**src/rtl/memory_access.sv**
```systemverilog
// Load/store unit: one result at a time, 1-cycle writeback for ALU ops, bus ops wait for ack or timeout.
// Backpressure: o_ready is high only while idle; a result is taken when i_valid && o_ready.
module memory_access #(
    parameter int unsigned TIMEOUT_CYCLES = 255
) (
    input  logic        i_clk,
    input  logic        i_rst,
    input  logic        i_valid,
    output logic        o_ready,
    input  logic        i_is_reg_write,
    input  logic        i_is_mem_read,
    input  logic        i_is_mem_write,
    input  logic [2:0]  i_funct3,
    input  logic [31:0] i_mem_address,
    input  logic [31:0] i_mem_data,
    input  logic [31:0] i_reg_data,
    input  logic [4:0]  i_rd_id,
    output logic        o_dmem_req,
    output logic        o_dmem_we,
    output logic [31:0] o_dmem_addr,
    output logic [3:0]  o_dmem_be,
    output logic [31:0] o_dmem_wdata,
    input  logic        i_dmem_ack,
    input  logic [31:0] i_dmem_rdata,
    output logic        o_wb_valid,
    output logic        o_wb_reg_write,
    output logic [4:0]  o_wb_rd_id,
    output logic [31:0] o_wb_data,
    output logic        o_misaligned,
    output logic        o_bus_error
);

    typedef enum logic [1:0] {IDLE, BUS, WB} state_t;

    localparam logic [7:0] CNT_LAST = 8'(TIMEOUT_CYCLES - 1);

    state_t      state_q;
    logic [7:0]  cnt_q;
    logic [2:0]  f3_q;
    logic [1:0]  off_q;
    logic        reg_write_q;

    logic        ready_q;
    logic        req_q;
    logic        we_q;
    logic [31:0] addr_q;
    logic [3:0]  be_q;
    logic [31:0] wdata_q;
    logic        wb_valid_q;
    logic        wb_reg_write_q;
    logic [4:0]  wb_rd_id_q;
    logic [31:0] wb_data_q;
    logic        misaligned_q;
    logic        bus_error_q;

    logic        is_mem_d;
    logic        misalign_d;
    logic [3:0]  be_d;
    logic [31:0] wdata_d;
    logic [7:0]  ld_byte_d;
    logic [15:0] ld_half_d;
    logic [31:0] load_d;

    assign is_mem_d = i_is_mem_read | i_is_mem_write;

    // Size decode from funct3[1:0]; the sign bit funct3[2] only matters for loads.
    always_comb begin
        be_d       = 4'b1111;
        wdata_d    = i_mem_data;
        misalign_d = 1'b0;
        case (i_funct3[1:0])
            2'b00: begin
                be_d    = 4'b0001 << i_mem_address[1:0];
                wdata_d = {4{i_mem_data[7:0]}};
            end
            2'b01: begin
                be_d       = 4'b0011 << i_mem_address[1:0];
                wdata_d    = {2{i_mem_data[15:0]}};
                misalign_d = i_mem_address[0];
            end
            default: begin
                be_d       = 4'b1111;
                wdata_d    = i_mem_data;
                misalign_d = |i_mem_address[1:0];
            end
        endcase
    end

    assign ld_byte_d = i_dmem_rdata[{off_q, 3'b000} +: 8];
    assign ld_half_d = i_dmem_rdata[{off_q[1], 4'b0000} +: 16];

    always_comb begin
        load_d = i_dmem_rdata;
        case (f3_q)
            3'b000:  load_d = {{24{ld_byte_d[7]}}, ld_byte_d};
            3'b100:  load_d = {24'd0, ld_byte_d};
            3'b001:  load_d = {{16{ld_half_d[15]}}, ld_half_d};
            3'b101:  load_d = {16'd0, ld_half_d};
            default: load_d = i_dmem_rdata;
        endcase
    end

    always_ff @(posedge i_clk or posedge i_rst) begin
        if (i_rst) begin
            state_q        <= IDLE;
            cnt_q          <= 8'd0;
            f3_q           <= 3'd0;
            off_q          <= 2'd0;
            reg_write_q    <= 1'b0;
            ready_q        <= 1'b1;
            req_q          <= 1'b0;
            we_q           <= 1'b0;
            addr_q         <= 32'd0;
            be_q           <= 4'd0;
            wdata_q        <= 32'd0;
            wb_valid_q     <= 1'b0;
            wb_reg_write_q <= 1'b0;
            wb_rd_id_q     <= 5'd0;
            wb_data_q      <= 32'd0;
            misaligned_q   <= 1'b0;
            bus_error_q    <= 1'b0;
        end else begin
            case (state_q)
                IDLE: begin
                    if (i_valid) begin
                        ready_q     <= 1'b0;
                        cnt_q       <= 8'd0;
                        f3_q        <= i_funct3;
                        off_q       <= i_mem_address[1:0];
                        reg_write_q <= i_is_reg_write;
                        wb_rd_id_q  <= i_rd_id;
                        if (!is_mem_d) begin
                            state_q        <= WB;
                            wb_valid_q     <= 1'b1;
                            wb_reg_write_q <= i_is_reg_write;
                            wb_data_q      <= i_reg_data;
                        end else if (misalign_d) begin
                            state_q        <= WB;
                            wb_valid_q     <= 1'b1;
                            wb_reg_write_q <= 1'b0;
                            wb_data_q      <= 32'd0;
                            misaligned_q   <= 1'b1;
                        end else begin
                            // A set write flag makes it a store even if read is also set.
                            state_q <= BUS;
                            req_q   <= 1'b1;
                            we_q    <= i_is_mem_write;
                            addr_q  <= {i_mem_address[31:2], 2'b00};
                            be_q    <= be_d;
                            wdata_q <= wdata_d;
                        end
                    end
                end
                BUS: begin
                    if (i_dmem_ack) begin
                        state_q        <= WB;
                        req_q          <= 1'b0;
                        wb_valid_q     <= 1'b1;
                        wb_reg_write_q <= we_q ? 1'b0 : reg_write_q;
                        wb_data_q      <= we_q ? 32'd0 : load_d;
                    end else if (cnt_q == CNT_LAST) begin
                        state_q        <= WB;
                        req_q          <= 1'b0;
                        wb_valid_q     <= 1'b1;
                        wb_reg_write_q <= 1'b0;
                        wb_data_q      <= 32'd0;
                        bus_error_q    <= 1'b1;
                        cnt_q          <= cnt_q + 8'd1;
                    end else begin
                        cnt_q <= cnt_q + 8'd1;
                    end
                end
                WB: begin
                    state_q        <= IDLE;
                    ready_q        <= 1'b1;
                    cnt_q          <= 8'd0;
                    wb_valid_q     <= 1'b0;
                    wb_reg_write_q <= 1'b0;
                    misaligned_q   <= 1'b0;
                    bus_error_q    <= 1'b0;
                end
                default: begin
                    state_q <= IDLE;
                    ready_q <= 1'b1;
                    req_q   <= 1'b0;
                end
            endcase
        end
    end

    assign o_ready        = ready_q;
    assign o_dmem_req     = req_q;
    assign o_dmem_we      = we_q;
    assign o_dmem_addr    = addr_q;
    assign o_dmem_be      = be_q;
    assign o_dmem_wdata   = wdata_q;
    assign o_wb_valid     = wb_valid_q;
    assign o_wb_reg_write = wb_reg_write_q;
    assign o_wb_rd_id     = wb_rd_id_q;
    assign o_wb_data      = wb_data_q;
    assign o_misaligned   = misaligned_q;
    assign o_bus_error    = bus_error_q;

endmodule

```
**config.mk**
```make
export PLATFORM = asap7
export DESIGN_NAME = memory_access
export DESIGN_NICKNAME = d
export VERILOG_FILES = /design/src/rtl/memory_access.sv
export SDC_FILE = /design/constraint.sdc
export NUM_CORES = 1
export LEC_CHECK = 0
export BUFFER_PORTS_ARGS = -buffer_cell BUFx4_ASAP7_75t_R
export CORE_MARGIN = 2
export CORE_UTILIZATION = 58
export CORNER = BC
export DETAILED_ROUTE_END_ITERATION = 10
export GPL_TIMING_DRIVEN = 0
export PLACE_DENSITY = 0.95
export SYNTH_ARGS = -nofsm -noshare
export SYNTH_HDL_FRONTEND = slang
export SYNTH_SLANG_ARGS = --single-unit
```
**constraint.sdc**
```tcl
# times in ps, capacitances in fF
create_clock -name i_clk -period 610 [get_ports i_clk]
set_input_delay 122 -clock i_clk [delete_from_list [all_inputs] [get_ports i_clk]]
set_output_delay 122 -clock i_clk [all_outputs]
set_load 1 [all_outputs]
```
==> out/qor.yml, run 1 <==
outcome:
  outcome: "complete, no violations"
synth:
  synth_ff_type: "DFFASRHQNx1"
  synth_compound_area_share_pct: 33.3
  ys_types: 34
  yosysWarningCount: 1
  syn_area_um2: 108
  synth_comb_area_leader: "compound AO/OA/AOI/OAI gates"
  seq_area_frac_synth_pct: 44.3
  avgSynthCellArea_um2: 0.139
  synth_xor_area_share_pct: 0.298
  syn_inst: 774
  synthSimpleGateAreaFrac_pct: 11.8
  synthAdderAreaFrac_pct: 0
  synth-async-reset-ratio_pct: 100
  ys_ff_latch: 126
timing:
  relSlewSlack_pct: 65.6
  setup_viol: 0
  fin_ws_ps: 347
  min_period_ps: 263
  finalSetupTns_ps: 0
  fin_skew_ps: 2.96
  tightest_slew_ps: 110
  slew_viol_final: 0
  fmax_mhz: 3800
  final_hold_viol_count: 0
  rsz0062_at_grt: "false"
  fin_crit_sh_pct: 43.2
power:
  powerDensity_nw_per_um2: 13200
  p_total_mw: 1.94
  p_leak_nw: 78.3
  ir_worst_vdd_v: 0.00367
finish:
  antenna_cells: 0
  final_area_um2: 147
  num-nets-final: 1313
  area_growth_syn_to_layout_pct: 36.6
  final_layout_size_suffix_gt1_share_pct: 44.7
  num-fill-cells: 729
  final_core_util_pct: 82.1
global_route:
  busiest_layer: "M3"
  grt_max_degree: 63
  overflow: 0
  grt_pass1_vias: 8562
  grt_use_m3_pct: 25.1
  use_m2_pct: 23.0
  grt_pass1_wl_um: 4770
  use_m4_pct: 6.63
  grt.total_usage_pct: 12.4
floorplan:
  initial_core_util_pct: 60.1
  die_y_um: 17.6
  die_area_um2: 311
  die_w_um: 17.6
  row_count: 49
  io_pins: 255
  coreArea_um2: 179
clock_tree:
  htree_levels: 4
  hold_buffers: 0
  clock-sinks: 126
  numCtsBuffers: 17
  cts_setup_buffers: 0
  ctsResizeCount: 0
  root_buffer: "BUFx4"
  clk_latency_ps: 61
  cts_buffer_depth: 2
  cts_tree: "done"
  clk_pin_slew_ps: 12
critical_path:
  worstPathRequired_ps: 488
  reg2reg_from: "off_q[1]"
  startpoint_type: "register"
  rr_endpoint: "o_wb_data[19]"
  worst_setup_path_end_kind: "output port"
  rrSetupSlack_ps: 361
  cp-startpoint: "o_dmem_we"
  crit_path_end: "o_dmem_we"
  critPathKind: "register to output port"
  crit_fanout: 3
  worstPathArrival_ps: 141
  ff2ff_path_depth: 7
routing:
  dr.pass1.iters: 6
  drt_wl_total_um: 3230
  ant_nets: 0
  viasPerCell: 7.23
  drtIter0Drc: 171
  vias: 9251
  wl_per_cell_um: 2.52
  remaining_drc_errors: 0
place:
  port_buffers: 249
  placed_area_um2: 142
  dp_hpwl_um: 2480
  place_ws_ps: 295
  gp_congestion: 0.604
flow_run:
  cap_viol_max_count: 0
worst_hold_path:
  hp-class: "register to register"
through the flow:
| step | hold WS [ps] | cells |
|---|---|---|
| floorplan | 36.8 | 900 |
| global placement | 38.1 | 1247 |
| detailed placement | 38.6 | 1249 |
| CTS | 38.8 | 1280 |
| global route | 39.8 | 1280 |
| finish | 38.7 | 1280 |
cell usage after synthesis (all sizes together), types with 4 or more instances:
master,n,area share [%]
NOR2,9,0.73
AO22,12,1.5
NAND2,59,4.8
OAI21,11,1.2
BUF,62,4.7
AO21,64,5.2
OA21,83,7.9
AOI22,25,3.4
OR3,15,1.2
OR2,19,1.5
AO31,16,3.5
DFFASRHQN,126,44
AND2,22,1.8
OA211,30,3.2
INV,134,5.5
AOI21,37,4.0
AO222,4,0.65
AO32,11,1.2
AND3,16,1.3
power breakdown:
part / switching [mW] / leakage, nW / total, mW / internal (mW)
sequential: 0.0908 / 15.1 / 0.626 / 0.535
clock: 0.142 / 4.31 / 0.323 / 0.181
combinational: 0.445 / 59.0 / 0.996 / 0.551
cell usage in the layout (no fill, tap or decap), drive strengths merged, types with 4 or more instances in the layout:
cell type / n
AO32: 11
NAND2: 59
AOI21: 37
AO21: 64
OA21: 83
AOI22: 25
AND3: 16
INV: 145
AND2: 22
OR3: 15
OA211: 30
AO31: 16
BUF: 332
AO22: 12
TIEHI: 126
OAI21: 11
DFFASRHQN: 126
AO222: 4
OR2: 19
NOR2: 9
worst min path at each step:
| stage | from | endpoint | slack, ps | cells after the start |
|---|---|---|---|---|
| final | o_wb_data[13] | o_wb_data[13] | 39 | 1 |
| after global routing | o_wb_data[30] | o_wb_data[30] | 40 | 1 |
| after CTS | o_wb_data[28] | o_wb_data[28] | 39 | 1 |
| after detailed placement | o_wb_data[13] | o_wb_data[13] | 39 | 1 |
| after global placement | o_wb_data[17] | o_wb_data[17] | 38 | 1 |
| after floorplan | o_wb_reg_write | o_wb_reg_write | 37 | 1 |
logic make-up after synthesis:
family | after synthesis
AOI/OAI and AO/OA | 303
and+or+nand+nor | 145
DFF | 126
other | 2
xor gates and xnor gates | 2
buffers and inverters | 196
routing by layer:
layer  vias to the layer above  routed length (um)
M7                           -                   0
M6                           0                   0
M5                           0                 278
M4                         194                 518
M3                         934                1550
M2                        4850                 881
M1                        3273                   -
layout make-up:
cell class | instances | area [um^2] | area share [%]
Buffer | 62 | 5.04 | 3.43
Multi-Input combinational cell | 450 | 49.0 | 33.3
Sequential cell | 126 | 47.8 | 32.4
Tie cell | 128 | 5.60 | 3.80
Timing Repair Buffer | 251 | 26.1 | 17.7
Inverter | 134 | 5.93 | 4.03
Tap cell | 98 | 2.86 | 1.94
Clock buffer | 19 | 3.72 | 2.53
Clock inverter | 12 | 1.27 | 0.862
state kept, by name, indices dropped and copies added (netlist names):
signal and flops:
o_dmem_addr 30, o_misaligned 1, o_dmem_we 1, o_dmem_req 1, o_wb_reg_write 1, o_ready 1, f3_q 3, cnt_q 8
reg_write_q 1, o_bus_error 1, off_q 2, o_wb_rd_id 5, o_wb_data 32, o_dmem_wdata 32, o_wb_valid 1, state_q 2
o_dmem_be 4
critical path, cell delays in order, from the launching register on:
cell	delay, ps
DFFASRHQNx1	43
INVx1	15
BUFx4	22
Note: power is estimated with default switching activity, not from simulation.
==> inputs of run 2 (changes only) <==
Settings changed: ABC_AREA set to 1, CORE_UTILIZATION 58 to 54, PLACE_DENSITY 0.95 to 0.89.
Clock period 610 ps to 245 ps, I/O delays scaled along.
==> run 2 against run 1 <==
Compared with the run above:
- core utilization fell by 8.3 points
- worst hold slack got worse by 34 ps
- clock power rose to 2.6 times the previous value
- area after synthesis rose by 9.0%
- synthesized cell count rose by 18%
- combinational power rose to 2.9 times the previous value
- non-clock buffer count rose by 1
- first-iteration DRC count rose by 45%
==> out/qor.yml, run 2 <==
outcome:
  outcome: "complete, no violations"  # unchanged
power:
  powerDensity_nw_per_um2: 32300  # was 13200 nW/um^2
  p_leak_nw: 82.3  # was 78.3 nW
  pwr-share-clk_pct: 16.2  # was 16.6%
  internal_power_mw: 3.07  # was 1.27 mW
  switching_share_pct: 39.8  # was 34.9%
  pwr-share-seq_pct: 28.2  # was 32.2%
  comb_power_share_pct: 55.6  # was 51.2%
  ir_worst_vdd_v: 0.00955  # was 0.00367 V
  power_switching_mw: 2.03  # was 0.678 mW
  p_total_mw: 5.10  # was 1.94 mW
worst_hold_path:
  whs_path_depth: 2  # was 1
  hold_path_end: "reg_write_q"  # was o_wb_data[13]
  hold_start: "i_is_reg_write"  # was o_wb_data[13]
  hp-class: "input port to register"  # was register to register
clock_tree:
  clock-sinks: 126  # unchanged
  cts_setup_buffers: 0  # unchanged
  hold_buffers: 0  # unchanged
  root_buffer: "BUFx4"  # unchanged
  clk_pin_slew_ps: 13  # was 12 ps
  ctsResizeCount: 0  # unchanged
  cts_buffer_depth: 2  # unchanged
  htree_levels: 4  # unchanged
  numCtsBuffers: 17  # unchanged
  clk_latency_ps: 65  # was 61 ps
  cts_tree: "done"  # unchanged
timing:
  min_period_ps: 224
  relSlewSlack_pct: 66.6  # was 65.6%
  slew_viol_final: 0  # unchanged
  setup_viol: 0  # unchanged
  fmax_mhz: 4460
  tightest_slew_ps: 107  # was 110 ps
  fin_skew_ps: 7.27  # was 2.96 ps
  rsz0062_at_grt: "false"  # unchanged
  final_hold_viol_count: 0  # unchanged
  fin_crit_sh_pct: 91.4
flow_run:
  cap_viol_max_count: 0  # unchanged
finish:
  num-nets-final: 1457  # was 1313
  antenna_cells: 0  # unchanged
  final_cell_mix: "BUFx4, INVx1, DFFASRHQNx1, TIEHIx1, NAND2x1"  # was BUFx4, INVx1, DFFASRHQNx1, TIEHIx1, OA21x2
  multi_input_area_um2: 56.2  # was 49.0 um^2
  final_core_util_pct: 73.8  # was 82.1%
  num-fill-cells: 1120  # was 729
  area_growth_syn_to_layout_pct: 34.5  # was 36.6%
  layout_commonest_cell: "BUFx4"  # unchanged
  seq_area_um2: 47.8  # unchanged
  stdcell_count: 1435  # was 1280
  final_layout_size_suffix_gt1_share_pct: 30.9  # was 44.7%
synth:
  synth_compound_area_share_pct: 24.9  # was 33.3%
  synth_top_cells_by_area: "DFFASRHQNx1, AOI21x1, NAND2x1"  # was DFFASRHQNx1, OA21x2, INVx1
  synth.most_common_cell: "INVx1"  # unchanged
  yosysWarningCount: 1  # unchanged
  yosys.area.top_type_share_pct: 40.6  # was 44.3%
  syn_inst: 913  # was 774
  synth_ff_type: "DFFASRHQNx1"  # unchanged
  seq_area_frac_synth_pct: 40.6  # was 44.3%
  synth-async-reset-ratio_pct: 100  # unchanged
  ys_ff_latch: 126  # unchanged
  syn_area_um2: 118  # was 108 um^2
  ys_types: 32  # was 34
  synth_top_area_cell: "DFFASRHQNx1"  # unchanged
  synthAdderAreaFrac_pct: 0  # unchanged
  synth.top_cells.by_count: "INVx1, DFFASRHQNx1, NAND2x1, AOI21x1, AND3x1"  # was INVx1, DFFASRHQNx1, OA21x2, AO21x1, NAND2x1
  synth_comb_area_leader: "compound AO/OA/AOI/OAI gates"  # unchanged
  avgSynthCellArea_um2: 0.129  # was 0.139 um^2
  synthSimpleGateAreaFrac_pct: 22.5  # was 11.8%
  synth_xor_area_share_pct: 0.409  # was 0.298%
floorplan:
  die_w_um: 18.8  # was 17.6 um
  initial_core_util_pct: 54.9  # was 60.1%
  row_count: 54  # was 49
  io_pins: 255  # unchanged
  die_area_um2: 352  # was 311 um^2
  coreArea_um2: 214  # was 179 um^2
  die_y_um: 18.8  # was 17.6 um
global_route:
  overflow: 0  # unchanged
  grt.total_usage_pct: 11.0  # was 12.4%
  grt_max_degree: 51  # was 63
  grt_pass1_vias: 8939  # was 8562
  grt_pass1_wl_um: 4850  # was 4770 um
routing:
  drtIter0Drc: 248  # was 171
  drt_wl_total_um: 3220  # was 3230 um
  top_layer: "M5"  # unchanged
  wl_per_cell_um: 2.24  # was 2.52 um
  dr.pass1.iters: 4  # was 6
  dr_wl_m3_um: 1470  # was 1550 um
  ant_nets: 0  # unchanged
  remaining_drc_errors: 0  # unchanged
  wl_m4_um: 658  # was 518 um
  m2_length_um: 966  # was 881 um
  viasPerCell: 6.60  # was 7.23
  vias: 9478  # was 9251
critical_path:
  worst-path-buf-inv: 3  # was 2
  rr_endpoint: "o_dmem_wdata[30]"  # was o_wb_data[19]
  ff2ff_path_depth: 8  # was 7
  slowest_delay_ps: 44  # was 43 ps
  worst_setup_path_end_kind: "register"  # was output port
  worstPathArrival_ps: 271  # was 141 ps
  startpoint_type: "register"  # unchanged
  crit_chain: "BUFx6f -> AND2x4 -> OAI21x1 -> NOR2x2 -> NAND2x2 -> BUFx6f -> BUFx4f -> OA21x2"  # was INVx1 -> BUFx4
  path_delay_family: "simple AND/OR/NAND/NOR gates"  # was flip-flops
  cp_slowest_cell: "DFFASRHQNx1"  # unchanged
  rrSetupSlack_ps: 21  # was 361 ps
  crit_fanout: 10  # was 3
  reg2reg_from: "state_q[1]"  # was off_q[1]
  cp_common_cell: "BUFx6f"
  critPathKind: "register to register"  # was register to output port
  worstPathRequired_ps: 292  # was 488 ps
place:
  dp_hpwl_um: 2610  # was 2480 um
  gp_congestion: 0.584  # was 0.604
  port_buffers: 252  # was 249
  dp_cells: 1401  # was 1249
[run 2: changes by cell type after synthesis, sizes merged, moves of 25 or more]
cell / delta
AND3: +69
OAI21: +53
NAND2: +33
AOI21: +50
NOR2: +50
OA211: -30
OA21: -62
AOI22: -25
INV: +38
[run 2: cell type report]
cell class                      count  share of cell area, %
Tie cell                          128                   3.54
Multi-Input combinational cell    555                   35.6
Buffer                             58                   3.68
Clock buffer                       19                   2.29
Timing Repair Buffer              256                   16.8
Clock inverter                     13                   1.07
Sequential cell                   126                   30.2
Inverter                          172                   4.86
Tap cell                          108                   1.99
[run 2: worst max-delay path by stage]
stage                   startpoint          endpoint  cells after the start
floorplan                    i_rst           o_ready                      1
global placement             i_rst           o_ready                      2
detailed placement  i_is_mem_write   o_dmem_wdata[9]                      9
CTS                     state_q[1]      o_dmem_be[2]                      8
global route            state_q[1]      o_dmem_be[1]                      8
finish                  state_q[1]  o_dmem_wdata[30]                      8
[run 2: routing by layer]
layer  up-vias  global-route usage, %
M7           -                      0
M6           0                      0
M5           0                   2.89
M4         120                   8.35
M3         808                   21.2
M2        4959                   22.1
M1        3591                      -
[run 2: cell families (layout without fill, tap and decap cells)]
group                  count (synthesis)  in the layout
AND/OR/NAND/NOR                      282            282
AO/OA/AOI/OAI                        270            270
buffers and inverters                230            518
flip-flops                           126            126
XOR/XNOR                               3              3
other                                  2            128
[run 2: stage by stage]
| step | TNS, ps | hold WS [ps] | worst slack, ps | area [um^2] |
|---|---|---|---|---|
| after floorplan | 0 | 36.3 | 29.4 | 123 |
| after global placement | -25.7 | 38.1 | -25.7 | 152 |
| after detailed placement | 0 | 37.7 | 4.92 | 153 |
| after CTS | 0 | 3.05 | 24.6 | 158 |
| after global routing | 0 | 0.272 | 11.6 | 158 |
| final | 0 | 4.90 | 21.0 | 158 |
[run 2: power by group through the flow]
stage / combinational [mW] / clock, mW / sequential, mW
final: 2.84 / 0.824 / 1.44
after floorplan: 1.93 / 0 / 1.44
after global placement: 2.81 / 0 / 1.45
after global routing: 2.97 / 0.855 / 1.45
after detailed placement: 2.84 / 0 / 1.45
after CTS: 2.86 / 0.827 / 1.44
==> inputs of run 3 (changes only) <==
Settings changed: ABC_AREA 1 to not set, CORE_UTILIZATION 54 to 53.
==> run 3 against run 2 <==
Compared with the run above:
- register-to-register slack lost 16 ps
- largest cell class unchanged
- core utilization grew 0.51 points
- combinational power shrank 13%
- routed wire length shrank 3.8%
- clock power grew 9.5%
- sequential power grew 8%
- critical endpoint is now o_wb_data[1]
- sequential cell count is the same
- via count shrank 5.5%
==> out/qor.yml, run 3 (synthesis gave the netlist of run 1 again) <==
clock_tree:
  cts_tree: "done"  # unchanged
  numCtsBuffers: 17  # unchanged
  cts_buffer_depth: 2  # unchanged
  clock-sinks: 126  # unchanged
  clk_latency_ps: 61  # was 65 ps
  clk_pin_slew_ps: 12  # was 13 ps
  root_buffer: "BUFx4"  # unchanged
  hold_buffers: 0  # unchanged
  htree_levels: 4  # unchanged
floorplan:
  die_y_um: 18.3  # was 18.8 um
  io_pins: 255  # unchanged
  die_w_um: 18.3  # was 18.8 um
  coreArea_um2: 199  # was 214 um^2
  die_area_um2: 333  # was 352 um^2
  initial_core_util_pct: 54.1  # was 54.9%
  row_count: 52  # was 54
critical_path:
  crit_fanout: 10  # unchanged
  worst_setup_path_end_kind: "register"  # unchanged
  ff2ff_path_depth: 7  # was 8
  critPathKind: "register to register"  # unchanged
  worstPathArrival_ps: 286  # was 271 ps
  worstPathRequired_ps: 291  # was 292 ps
  startpoint_type: "register"  # unchanged
finish:
  final_layout_size_suffix_gt1_share_pct: 44.8  # was 30.9%
  num-nets-final: 1317  # was 1457
  num-fill-cells: 992  # was 1120
  final_core_util_pct: 74.3  # was 73.8%
  stdcell_count: 1289  # was 1435
  antenna_cells: 0  # unchanged
  final_cell_mix: "BUFx4, INVx1, DFFASRHQNx1, TIEHIx1, OA21x2"  # was BUFx4, INVx1, DFFASRHQNx1, TIEHIx1, NAND2x1
  layout_commonest_cell: "BUFx4"  # unchanged
  area_growth_syn_to_layout_pct: 37.4  # was 34.5%
place:
  dp_cells: 1255  # was 1401
  port_buffers: 249  # was 252
  gp_congestion: 0.587  # was 0.584
  dp_hpwl_um: 2480  # was 2610 um
timing:
  fin_crit_sh_pct: 97.8  # was 91.4%
  tightest_slew_ps: 104  # was 107 ps
  setup_viol: 0  # unchanged
  slew_viol_final: 0  # unchanged
  fin_skew_ps: 3.22  # was 7.27 ps
  final_hold_viol_count: 0  # unchanged
  rsz0062_at_grt: "false"  # unchanged
  relSlewSlack_pct: 67.6  # was 66.6%
  min_period_ps: 240  # was 224 ps
  fmax_mhz: 4170  # was 4460 MHz
routing:
  vias: 8961  # was 9478
  wl_per_cell_um: 2.40  # was 2.24 um
  drtIter0Drc: 204  # was 248
  remaining_drc_errors: 0  # unchanged
  drt_wl_total_um: 3090  # was 3220 um
  viasPerCell: 6.95  # was 6.60
  dr.pass1.iters: 4  # unchanged
  ant_nets: 0  # unchanged
global_route:
  grt_pass1_vias: 8428  # was 8939
  grt_pass1_wl_um: 4720  # was 4850 um
  overflow: 0  # unchanged
  grt.total_usage_pct: 11.0  # about the same
  grt_max_degree: 64  # was 51
power:
  power_switching_mw: 1.64  # was 2.03 mW
  comb_power_share_pct: 50.1  # was 55.6%
  internal_power_mw: 3.28  # was 3.07 mW
  pwr-share-clk_pct: 18.3  # was 16.2%
  p_total_mw: 4.92  # was 5.10 mW
  p_leak_nw: 79.5  # was 82.3 nW
  powerDensity_nw_per_um2: 33200  # was 32300 nW/um^2
  ir_worst_vdd_v: 0.00940  # was 0.00955 V
  switching_share_pct: 33.4  # was 39.8%
  pwr-share-seq_pct: 31.5  # was 28.2%
outcome:
  outcome: "complete, no violations"  # unchanged
flow_run:
  cap_viol_max_count: 0  # unchanged
worst_hold_path:
  hp-class: "input port to async pin"  # was input port to register
==> run 3: cell types whose count changed in the layout (fill, tap and decap cells not counted), moves of 29 or more <==
cell / change
NAND2x1: -29
OA21x2: +62
AND3x1: -69
OA211x2: +30
INVx1: -34
OAI21x1: -53
AOI21x1: -50
NOR2x1: -47
==> run 3: stage by stage <==
step           TNS (ps)  setup WS [ps]  hold WS [ps]  instance area, um^2
2_1_floorplan         0           19.6          36.8                  113
3_3_place_gp      -38.9          -38.9          38.1                  142
3_5_place_dp          0           2.67          38.3                  142
4_1_cts               0           2.88          3.14                  148
5_1_grt               0           1.43          1.23                  148
6_report              0           5.37          3.82                  148
==> run 3: repair_timing <==
item	CTS	global route
gates resized for setup	0	0
setup endpoints to repair	7	12
setup buffers	2	2
==> run 3: power by group through the flow <==
stage          clock network [mW]  logic [mW]  registers [mW]
2_1_floorplan                   0        1.57            1.55
3_3_place_gp                    0        2.42            1.57
3_5_place_dp                    0        2.45            1.57
4_1_cts                     0.906        2.48            1.55
5_1_grt                     0.934        2.58            1.57
6_report                    0.902        2.47            1.55
==> run 3: per-layer routing <==
| metal | wire (um) | track usage, % | up-vias | part of all wire [%] |
|---|---|---|---|---|
| M1 | - | - | 3280 | - |
| M2 | 950 | 21.6 | 4761 | 31 |
| M3 | 1470 | 21.7 | 740 | 47 |
| M4 | 447 | 5.64 | 180 | 14 |
| M5 | 229 | 5.25 | 0 | 7.4 |
| M6 | 0 | 0 | 0 | 0 |
| M7 | 0 | 0 | - | 0 |
==> run 3: cell type report <==
class	count	area (um^2)	area share, %
repair buffers	255	26.4	17.8
well taps	104	3.03	2.05
plain buffers	62	5.04	3.41
inverters	134	5.93	4.01
tie cells	128	5.60	3.78
flip-flops and latches	126	47.8	32.2
clock buffers	24	4.84	3.27
clock inverters	6	0.539	0.364
multi-input cells	450	49.0	33.1
==> run 3: worst paths after layout <==
path | end | slack (ps) | from
min in group i_clk | o_dmem_addr[26] | 6 | i_mem_address[26]
setup reg to reg | o_wb_data[1] | 5 | cnt_q[5]
hold reg to reg | o_wb_data[10] | 39 | o_wb_data[10]
setup / recovery | o_wb_data[1] | 5 | cnt_q[5]
hold / removal | o_wb_data[23] | 4 | i_rst
max in group asynchronous | o_ready | 107 | i_rst
==> run 3: worst max-delay path, stage by stage (launching register included) <==
cell,delay (ps)
DFFASRHQNx1,49
OR3x1,33
OR4x1,42
AO221x1,29
BUFx6f,16
BUFx3,22
NAND2x1,12
OA21x2,17
